[src/rtl/intr_req_ctrl.sv]
// Interrupt request controller: edge-latched sources, mask, fixed priority, INTR handshake.
// Optional macro INTR_SYNC_EN adds a 2-flop synchronizer on INT_IN ahead of edge detect.
module intr_req_ctrl #(
    parameter int N_SRC = 4,
    parameter int VEC_W = 2
) (
    input  logic             clk,
    input  logic             RST,
    input  logic [N_SRC-1:0] INT_IN,
    input  logic             MASK_WE,
    input  logic [N_SRC-1:0] MASK_IN,
    input  logic             INT_ACK,
    input  logic             INT_DONE,
    output logic             INTR,
    output logic [VEC_W-1:0] VEC_ID,
    output logic [N_SRC-1:0] PENDING,
    output logic             IN_SERVICE
);

    typedef enum logic [1:0] {
        IDLE = 2'd0,
        REQ  = 2'd1,
        SVC  = 2'd2
    } state_t;

    if ((N_SRC < 1) || (N_SRC > 8) || ((2 ** VEC_W) < N_SRC)) begin : g_bad_param
        $error("intr_req_ctrl: bad N_SRC/VEC_W combination");
    end

    state_t           state_q;
    state_t           state_d;
    logic [VEC_W-1:0] vec_q;
    logic [VEC_W-1:0] vec_d;
    logic [N_SRC-1:0] pend_q;
    logic [N_SRC-1:0] pend_clr;
    logic [N_SRC-1:0] mask_q;
    logic [N_SRC-1:0] prev_q;
    logic [N_SRC-1:0] in_s;
    logic [N_SRC-1:0] event_w;
    logic [N_SRC-1:0] elig;

`ifdef INTR_SYNC_EN
    logic [N_SRC-1:0] sync_q1;
    logic [N_SRC-1:0] sync_q2;

    always_ff @(posedge clk) begin
        if (RST) begin
            sync_q1 <= '0;
            sync_q2 <= '0;
        end else begin
            sync_q1 <= INT_IN;
            sync_q2 <= sync_q1;
        end
    end

    assign in_s = sync_q2;
`else
    assign in_s = INT_IN;
`endif

    assign event_w = in_s & ~prev_q;
    assign elig    = pend_q & mask_q;

    function automatic logic [VEC_W-1:0] prio(input logic [N_SRC-1:0] v);
        prio = '0;
        for (int i = N_SRC - 1; i >= 0; i--) begin
            if (v[i]) begin
                prio = VEC_W'(i);
            end
        end
    endfunction

    always_comb begin
        state_d  = state_q;
        vec_d    = vec_q;
        pend_clr = '0;
        unique case (state_q)
            IDLE: begin
                if (elig != '0) begin
                    vec_d   = prio(elig);
                    state_d = REQ;
                end
            end
            REQ: begin
                // ACK outranks DONE and the mask-off retreat
                if (INT_ACK) begin
                    pend_clr = N_SRC'(1) << vec_q;
                    state_d  = SVC;
                end else if (!elig[vec_q]) begin
                    state_d = IDLE;
                end
            end
            SVC: begin
                if (INT_DONE) begin
                    state_d = IDLE;
                end
            end
            default: state_d = IDLE;
        endcase
    end

    always_ff @(posedge clk) begin
        if (RST) begin
            state_q <= IDLE;
            vec_q   <= '0;
            pend_q  <= '0;
            mask_q  <= '0;
            prev_q  <= '0;
        end else begin
            state_q <= state_d;
            vec_q   <= vec_d;
            // a fresh event wins over a same-cycle ACK clear
            pend_q  <= (pend_q & ~pend_clr) | event_w;
            prev_q  <= in_s;
            if (MASK_WE) begin
                mask_q <= MASK_IN;
            end
        end
    end

    assign INTR       = (state_q == REQ);
    assign IN_SERVICE = (state_q == SVC);
    assign VEC_ID     = vec_q;
    assign PENDING    = pend_q;

endmodule
[config.mk]
export PLATFORM = asap7
export DESIGN_NAME = intr_req_ctrl
export DESIGN_NICKNAME = d
export VERILOG_FILES = /design/src/rtl/intr_req_ctrl.sv
export SDC_FILE = /design/constraint.sdc
export NUM_CORES = 1
export LEC_CHECK = 0
export BUFFER_PORTS_ARGS = -buffer_cell BUFx2_ASAP7_75t_R
export CAP_MARGIN = 10
export CORE_ASPECT_RATIO = 0.75
export CORE_MARGIN = 1
export CORE_UTILIZATION = 45
export CORNER = WC
export CTS_CLUSTER_DIAMETER = 5
export DETAILED_ROUTE_END_ITERATION = 10
export PLACE_DENSITY = 0.77
export SLEW_MARGIN = 5
export SYNTH_ARGS = -nofsm -noshare
export SYNTH_HDL_FRONTEND = slang
export SYNTH_SLANG_ARGS = --single-unit
[constraint.sdc]
# times in ps, capacitances in fF
create_clock -name clk -period 620 [get_ports clk]
set_input_delay 0 -clock clk [delete_from_list [all_inputs] [get_ports clk]]
set_output_delay 0 -clock clk [all_outputs]
set_load 2 [all_outputs]
==> results_dict.tcl, run 1 <==
set metrics [dict create \
    drive_above_1_share 0.492 \
    wl_m3_um 100 \
    p_int_uw 37.4 \
    grt_pass1_wl_um 372 \
    ant_nets 0 \
    postLayoutSetupSlackWorst_ps 282 \
    syn_to_final_growth_pct 29.5 \
    ff2ff_setup_slack_ps 282 \
    dpl.hpwl_um 154 \
    synth_most_common_cell "DFFHQNx1" \
    slew_headroom 0.661 \
    drt-initial-drc-count 32 \
    p_per_area_nw_per_um2 3650 \
    synthTopCellsByArea "DFFHQNx1 42%, OA211x2 8.4%, NAND2x1 6.3%" \
    design_area_um2 14.4 \
    yosysWarnings 1 \
    ys_ff_latch 16 \
    initial_core_util 0.484 \
    p_comb_frac 0.254 \
    vias_per_cell 5.98 \
    setup_viol 0 \
    drv_slew 0 \
    synth.avg_cell_area_um2 0.125 \
    drt-total-wl_um 220 \
    worstSetupEndpointType "flip-flop" \
    die_area_um2 48.8 \
    cts-buffers-inserted 3 \
    vias 909 \
    grt_setup_unrepaired "no" \
    ios 21 \
    synthCells 89 \
    finalCritPeriodShare 0.545 \
    hold_violations 0 \
    syn_nets 102 \
    cp-start-kind "flip-flop" \
    grt_use_total 0.0597 \
    synth_area_leader_cell "DFFHQNx1" \
    wl_m2_um 84 \
    swShare 0.287 \
    p_seq_frac 0.541 \
    synth-main-ff-cell "DFFHQNx1" \
    drtPass1Iterations 2 \
    critPathArrivalTime_ps 380 \
    htree_levels 1 \
    cts_buffer_depth 2 \
    clk_latency_ps 63 \
    io_buffers 20 \
    cts_tree "built" \
    min_period_ps 338 \
    wl_per_cell_um 1.45 \
    ir_drop_mv 1.74 \
    pre_cts_slack_ps 286 \
    die_h_um 6.31 \
    synth-async-reset-ratio 0 \
    place_area_um2 12.9 \
    holdWs_ps 1.14 \
    syn_area_um2 11.1 \
    tns_ps 0 \
    clk_pin_slew_ps 41 \
    fin_util 0.627 \
    cts_setup_buffers 0 \
    cts-root-buf "BUFx2" \
    overflow 0 \
    rows 15 \
    power_frac_clock 0.206 \
    final_nets 137 \
    tightestPinTransition_ps 109 \
    place_congestion 0.470 \
    synthTopCellsByCount "16 x DFFHQNx1, 14 x INVx1, 8 x BUFx2, 8 x NAND2x1, 8 x OA211x2" \
    holdCritPathClass "in -> reg" \
    dr_wl_m4_um 25 \
    grt_max_degree 12 \
    worstPathRequired_ps 662 \
    synth_top_area_frac 0.419 \
    worst-path-max-fanout 7 \
    route.detailed.drc 0 \
    critPathKind "reg -> reg" \
    ys_seq_area_frac 0.419 \
    clock_skew_ps 5.00 \
    clock_sink_count 16 \
    grt_pass1_vias 874 \
    antenna_cells 0 \
    maxCapViolations 0 \
    status "finished, final reports clean" \
    fp.dieW_um 7.74 \
    max_freq_ghz 2.96 \
    synth_cell_types 21 \
    p_switching_uw 15.1 \
    p_leak_nw 162 \
    coreArea_um2 23.0 \
]
## per-stage QoR
| stage | total power, mW | instances |
|---|---|---|
| floorplan | 0.0385 | 89 |
| global placement | 0.0409 | 131 |
| detailed placement | 0.0411 | 131 |
| CTS | 0.0529 | 152 |
| global route | 0.0543 | 152 |
| finish | 0.0526 | 152 |
## sequential cells by signal, indices dropped and copies added, names as in the netlist
name	flops
prev_q	4
VEC_ID	2
state_q	2
PENDING	4
mask_q	4
## power by group through the flow
stage          Sequential (mW)  Clock (mW)  Combinational, mW
3_5_place_dp            0.0294           0             0.0117
4_1_cts                 0.0284      0.0111             0.0133
2_1_floorplan           0.0286           0            0.00992
5_1_grt                 0.0286      0.0118             0.0139
6_report                0.0285      0.0108             0.0134
3_3_place_gp            0.0293           0             0.0116
## critical path: stages (launching register included)
cell and delay (ps):
DFFHQNx1 113, OA211x2 75, OR4x1 58, OR3x1 47, AOI221x1 23
## final cells by class
type	instances	area, um2
fillers	116	8.56
inverters	14	0.612
flip-flops and latches	16	4.67
well taps	30	0.875
multi-input cells	51	5.26
repair buffers	38	2.77
clock buffers	3	0.219
## routing by layer
metal / GRT usage / part of all wire
M2: 0.127 / 0.38
M3: 0.112 / 0.45
M4: 0.0317 / 0.11
M5: 0.0222 / 0.041
M6: 0 / 0
M7: 0 / 0
## worst paths after layout
check,startpoint,to,cells after the start
setup / recovery,VEC_ID[1]$_SDFFE_PP0P_,state_q[0]$_SDFFE_PP0P_,4
hold / removal,INT_ACK,state_q[0]$_SDFFE_PP0P_,4
setup reg to reg,VEC_ID[1]$_SDFFE_PP0P_,state_q[0]$_SDFFE_PP0P_,4
hold reg to reg,prev_q[2]$_SDFF_PP0_,PENDING[2]$_SDFF_PP0_,2
## layout by cell type, fill, tap and decap left out, types with 2 or more instances in the layout
| cell type | count |
|---|---|
| BUFx2 | 41 |
| AND2x2 | 7 |
| OR3x1 | 4 |
| OR5x1 | 2 |
| OR2x2 | 2 |
| OA211x2 | 8 |
| INVx1 | 14 |
| AO21x1 | 5 |
| OA22x2 | 2 |
| AND3x1 | 2 |
| DFFHQNx1 | 16 |
| AOI21x1 | 3 |
| NAND2x1 | 8 |
## cell families after synthesis
| family | share of synthesized area |
|---|---|
| buf+inv | 0.107 |
| compound gates | 0.245 |
| flops | 0.419 |
| simple gates | 0.228 |
## what timing repair did
item | CTS | global route
gates resized for setup | 0 | 0
endpoints found under the hold margin | 14 | 0
hold buffers | 18 | 0
setup endpoints to repair | 0 | 0
Note: power is estimated with default switching activity, not from simulation.
==> run 2, diff against run 1 <==
Settings changed: ABC_AREA set to 1, PLACE_DENSITY 0.77 to 0.76.
Clock period 620 ps to 315 ps, I/O delays scaled along.
==> results_dict.tcl, run 2 <==
set metrics [dict create \
    maxCapViolations 0 \
    cts_buffer_depth 2 \
    fill_cells 139 \
    max_freq_ghz 3.51 \
    synth_area_leader_cell "DFFHQNx1" \
    grt_max_degree 16 \
    ios 21 \
    setup_viol 0 \
    cts.repair.resized 0 \
    holdWs_ps 10.2 \
    worstSetupEndpointType "flip-flop" \
    p_leak_nw 196 \
    holdCritPathClass "in -> reg" \
    syn_to_final_growth_pct 32.4 \
    cts_hold_buf 20 \
    critPathKind "reg -> reg" \
    ant_nets 0 \
    io_buffers 20 \
    p_per_area_nw_per_um2 7120 \
    syn_nets 106 \
    clock_sink_count 16 \
    worstPathRequired_ps 367 \
    die_area_um2 52.3 \
    wl_per_cell_um 1.21 \
    dpl.hpwl_um 156 \
    wl_m3_um 86 \
    ir_drop_mv 1.66 \
    route.detailed.drc 0 \
    cts_tree "built" \
    htree_levels 1 \
    synthTopCellsByArea "DFFHQNx1 38%, NAND2x1 11%, OAI21x1 9.5%" \
    grt_use_total 0.0548 \
    synth-main-ff-cell "DFFHQNx1" \
    synth-async-reset-ratio 0 \
    place_congestion 0.488 \
    crit_chain "AND2x4, OAI21x1, NAND2x2, INVx3, AOI21x1, BUFx2" \
    coreArea_um2 25.9 \
    drive_above_1_share 0.541 \
    ys_ff_latch 16 \
    slowest_delay_ps 109 \
    drt-initial-drc-count 20 \
    fp.dieW_um 8.02 \
    drtPass1Iterations 2 \
    overflow 0 \
    drv_slew 0 \
    vias 882 \
    clk_latency_ps 66 \
    cts-buffers-inserted 3 \
    grt_pass1_wl_um 359 \
    crit_buf_inv 2 \
    synth_most_common_cell "DFFHQNx1" \
    wl_m2_um 90 \
    crit_slowest_cell "DFFHQNx1" \
    clk_pin_slew_ps 47 \
    hold_violations 0 \
    synth_cell_types 21 \
    tns_ps 0 \
    grt_setup_unrepaired "no" \
    rows 16 \
    final_nets 149 \
    yosysWarnings 1 \
    synth.avg_cell_area_um2 0.132 \
    synthCells 93 \
    antenna_cells 0 \
    finalCritPeriodShare 0.905 \
    dr_wl_m4_um 19 \
    tightestPinTransition_ps 101 \
    drt-total-wl_um 202 \
    syn_area_um2 12.2 \
    synth_top_area_frac 0.381 \
    slew_headroom 0.684 \
    cts-root-buf "BUFx2" \
    placed_cells_incl_taps 143 \
    min_period_ps 285 \
    critPathArrivalTime_ps 337 \
    cts_setup_buffers 0 \
    ys_seq_area_frac 0.381 \
    cp-start-kind "flip-flop" \
    layout_commonest_cell "BUFx2" \
    worst-path-max-fanout 4 \
    clock_skew_ps 5.98 \
    grt_pass1_vias 863 \
    synthTopCellsByCount "16 x DFFHQNx1, 15 x NAND2x1, 10 x OAI21x1, 6 x INVx1" \
    status "finished, final reports clean" \
    final_cell_mix "46 x BUFx2, 16 x DFFHQNx1, 15 x NAND2x1" \
    initial_core_util 0.472 \
    vias_per_cell 5.28 \
    instances_no_fill 167 \
    crit_family "flip-flops" \
    die_h_um 6.52 \
]
-- run 2: path summary, 6_finish.rpt --
check | slack, ps | endpoint | startpoint | cells past startpoint
max | 30 | state_q[0]$_SDFFE_PP0P_ | state_q[0]$_SDFFE_PP0P_ | 6
min | 10 | prev_q[0]$_SDFF_PP0_ | INT_IN[0] | 4
max reg2reg | 30 | state_q[0]$_SDFFE_PP0P_ | state_q[0]$_SDFFE_PP0P_ | 6
min reg2reg | 83 | PENDING[2]$_SDFF_PP0_ | prev_q[2]$_SDFF_PP0_ | 2
-- run 2: report_power, final --
part           internal (mW)  switching, mW  leakage (nW)
combinational         0.0156         0.0164           146
sequential            0.0514        0.00419          45.4
clock                 0.0121         0.0154          4.71
total                 0.0792         0.0360           196
-- run 2: logic make-up (layout without fill, tap and decap cells) --
group | count (synthesis) | after routing | synth area share
buf+inv | 18 | 60 | 0.0954
flops | 16 | 16 | 0.381
simple gates | 41 | 41 | 0.354
compound gates | 18 | 18 | 0.169
-- run 2: routing by layer --
metal,part of all wire,vias up,global-route usage
M1,-,374,-
M5,0.030,0,0.0171
M7,0,-,0
M2,0.45,449,0.125
M6,0,0,0
M3,0.43,47,0.0957
M4,0.094,12,0.0327
-- run 2: through the flow --
stage / instance area, um2 / power (mW) / utilization / setup slack (ps)
floorplan: 12.2 / 0.0800 / - / 47.6
global placement: 14.4 / 0.0861 / 0.556 / 46.6
detailed placement: 14.4 / 0.0864 / 0.556 / 43.9
CTS: 16.2 / 0.116 / 0.626 / 31.1
global route: 16.2 / 0.119 / 0.626 / 17.6
finish: 16.2 / 0.115 / 0.626 / 29.9
-- run 2: area by class of cell --
class	instances	area, um2	area share
Clock buffer	4	0.335	0.0207
Sequential cell	16	4.67	0.288
Multi-Input combinational cell	59	6.40	0.395
Timing Repair Buffer	43	3.13	0.194
Tap cell	32	0.933	0.0576
Inverter	13	0.729	0.0450
-- run 2: tightest hold or removal path, stage by stage --
cell    delay [ps]
BUFx2           23
BUFx2           26
BUFx2           27
AND2x4          28
==> run 3, diff against run 2 <==
Settings changed: GPL_TIMING_DRIVEN set to 0.
Clock period 315 ps to 300 ps, I/O delays scaled along.
==> results_dict.tcl, run 3 (synthesis results as in run 2) <==
set metrics [dict create \
    status "finished, final reports clean" \
    die_area_um2 52.3 \
    grt_pass1_wl_um 341 \
    die_h_um 6.52 \
    wl_per_cell_um 1.21 \
    worst-path-max-fanout 3 \
    cts_buffer_depth 2 \
    critPathKind "reg -> reg" \
    antenna_cells 0 \
    cts-buffers-inserted 3 \
    tns_ps 0 \
    fill_cells 150 \
    final_nets 146 \
    initial_core_util 0.472 \
    timing.rr.start "mask_q[3]$_SDFFE_PP0P_" \
    p_per_area_nw_per_um2 7490 \
    grt_max_degree 11 \
    slew_headroom 0.683 \
    drtPass1Iterations 2 \
    drt-total-wl_um 198 \
    rows 16 \
    critical_path.startpoint "mask_q[3]$_SDFFE_PP0P_" \
    vias_per_cell 5.25 \
    holdWs_ps 4.89 \
    htree_levels 1 \
    worstSetupEndpointType "flip-flop" \
    grt_use_total 0.0516 \
    clk_pin_slew_ps 46 \
    drv_slew 0 \
    syn_to_final_growth_pct 31.2 \
    p_leak_nw 194 \
    finalPower_uw 120 \
    grt_pass1_vias 853 \
    cts.repair.resized 0 \
    finalCritPeriodShare 0.928 \
    drive_above_1_share 0.530 \
    fp.dieW_um 8.02 \
    hold_violations 0 \
    ant_nets 0 \
    holdPathStages 3 \
    cts-root-buf "BUFx2" \
    route.detailed.drc 0 \
    cp-start-kind "flip-flop" \
    io_buffers 20 \
    layout_commonest_cell "BUFx2" \
    maxCapViolations 0 \
    coreArea_um2 25.9 \
    clock_skew_ps 5.32 \
    place_congestion 0.488 \
    final_cell_mix "42 x BUFx2, 16 x DFFHQNx1, 15 x NAND2x1" \
    cts_setup_buffers 0 \
    min-delay-start "MASK_IN[0]" \
    cts_tree "built" \
    critPathArrivalTime_ps 325 \
    ir_drop_mv 1.54 \
    holdCritPathClass "in -> reg" \
    drt-initial-drc-count 8 \
    overflow 0 \
    max_freq_ghz 3.59 \
    tightestPinTransition_ps 102 \
    worstPathRequired_ps 347 \
    clk_latency_ps 66 \
    setup_viol 0 \
    rr_endpoint "VEC_ID[0]$_SDFFE_PP0P_" \
    clock_sink_count 16 \
    whs_endpoint "mask_q[0]$_SDFFE_PP0P_" \
    vias 861 \
    ios 21 \
    r2r_cells 6 \
    ff2ff_setup_slack_ps 22 \
    min_period_ps 278 \
    grt_setup_unrepaired "no" \
    dpl.hpwl_um 156 \
]
## run 3: cell types whose count changed in the layout (fill, tap and decap cells not counted)
cell	change
BUFx2	-4
BUFx6f	+1
## run 3: cell type report
cell class,instances,area (um2),area share
plain buffers,5,0.437,0.0272
clock buffers,4,0.335,0.0209
inverters,13,0.729,0.0454
multi-input cells,59,6.40,0.399
flip-flops and latches,16,4.67,0.291
well taps,32,0.933,0.0581
repair buffers,35,2.55,0.159
## run 3: stage by stage
stage          setup WS, ps  instances  utilization  area [um2]
4_1_cts                19.9        162        0.614        15.9
3_3_place_gp           23.4        145        0.565        14.6
6_report               21.5        164        0.620        16.1
5_1_grt                8.94        164        0.620        16.1
3_5_place_dp           21.6        145        0.565        14.6
2_1_floorplan          32.6         93            -        12.2
## run 3: how the worst max path moves through the flow
stage                                  end  slack, ps  cells past startpoint
floorplan           VEC_ID[0]$_SDFFE_PP0P_         33                      6
global placement    VEC_ID[0]$_SDFFE_PP0P_         23                      6
detailed placement  VEC_ID[0]$_SDFFE_PP0P_         22                      6
CTS                 VEC_ID[0]$_SDFFE_PP0P_         20                      6
global route        VEC_ID[0]$_SDFFE_PP0P_          9                      6
finish              VEC_ID[0]$_SDFFE_PP0P_         22                      6
## run 3: timing repair
action	CTS	global route
endpoints found under the setup margin	0	0
hold endpoints to repair	10	2
hold buffers	13	2
## run 3: critical path: stages, from the launching register on
cell and delay, ps:
DFFHQNx1 111, NOR2x2 35, OAI21x1 36, NAND2x2 24, INVx3 20, NOR2x2 18
NOR2x2 16
## run 3: routing by layer
layer,wire [um],global-route usage
M3,90,0.0957
M5,4,0.0120
M4,19,0.0342
M6,0,0
M7,0,0
M2,84,0.111
## run 3: power breakdown
group,switching [mW],internal (mW)
Clock,0.0161,0.0127
Sequential,0.00522,0.0540
Combinational,0.0162,0.0158
Total,0.0375,0.0825
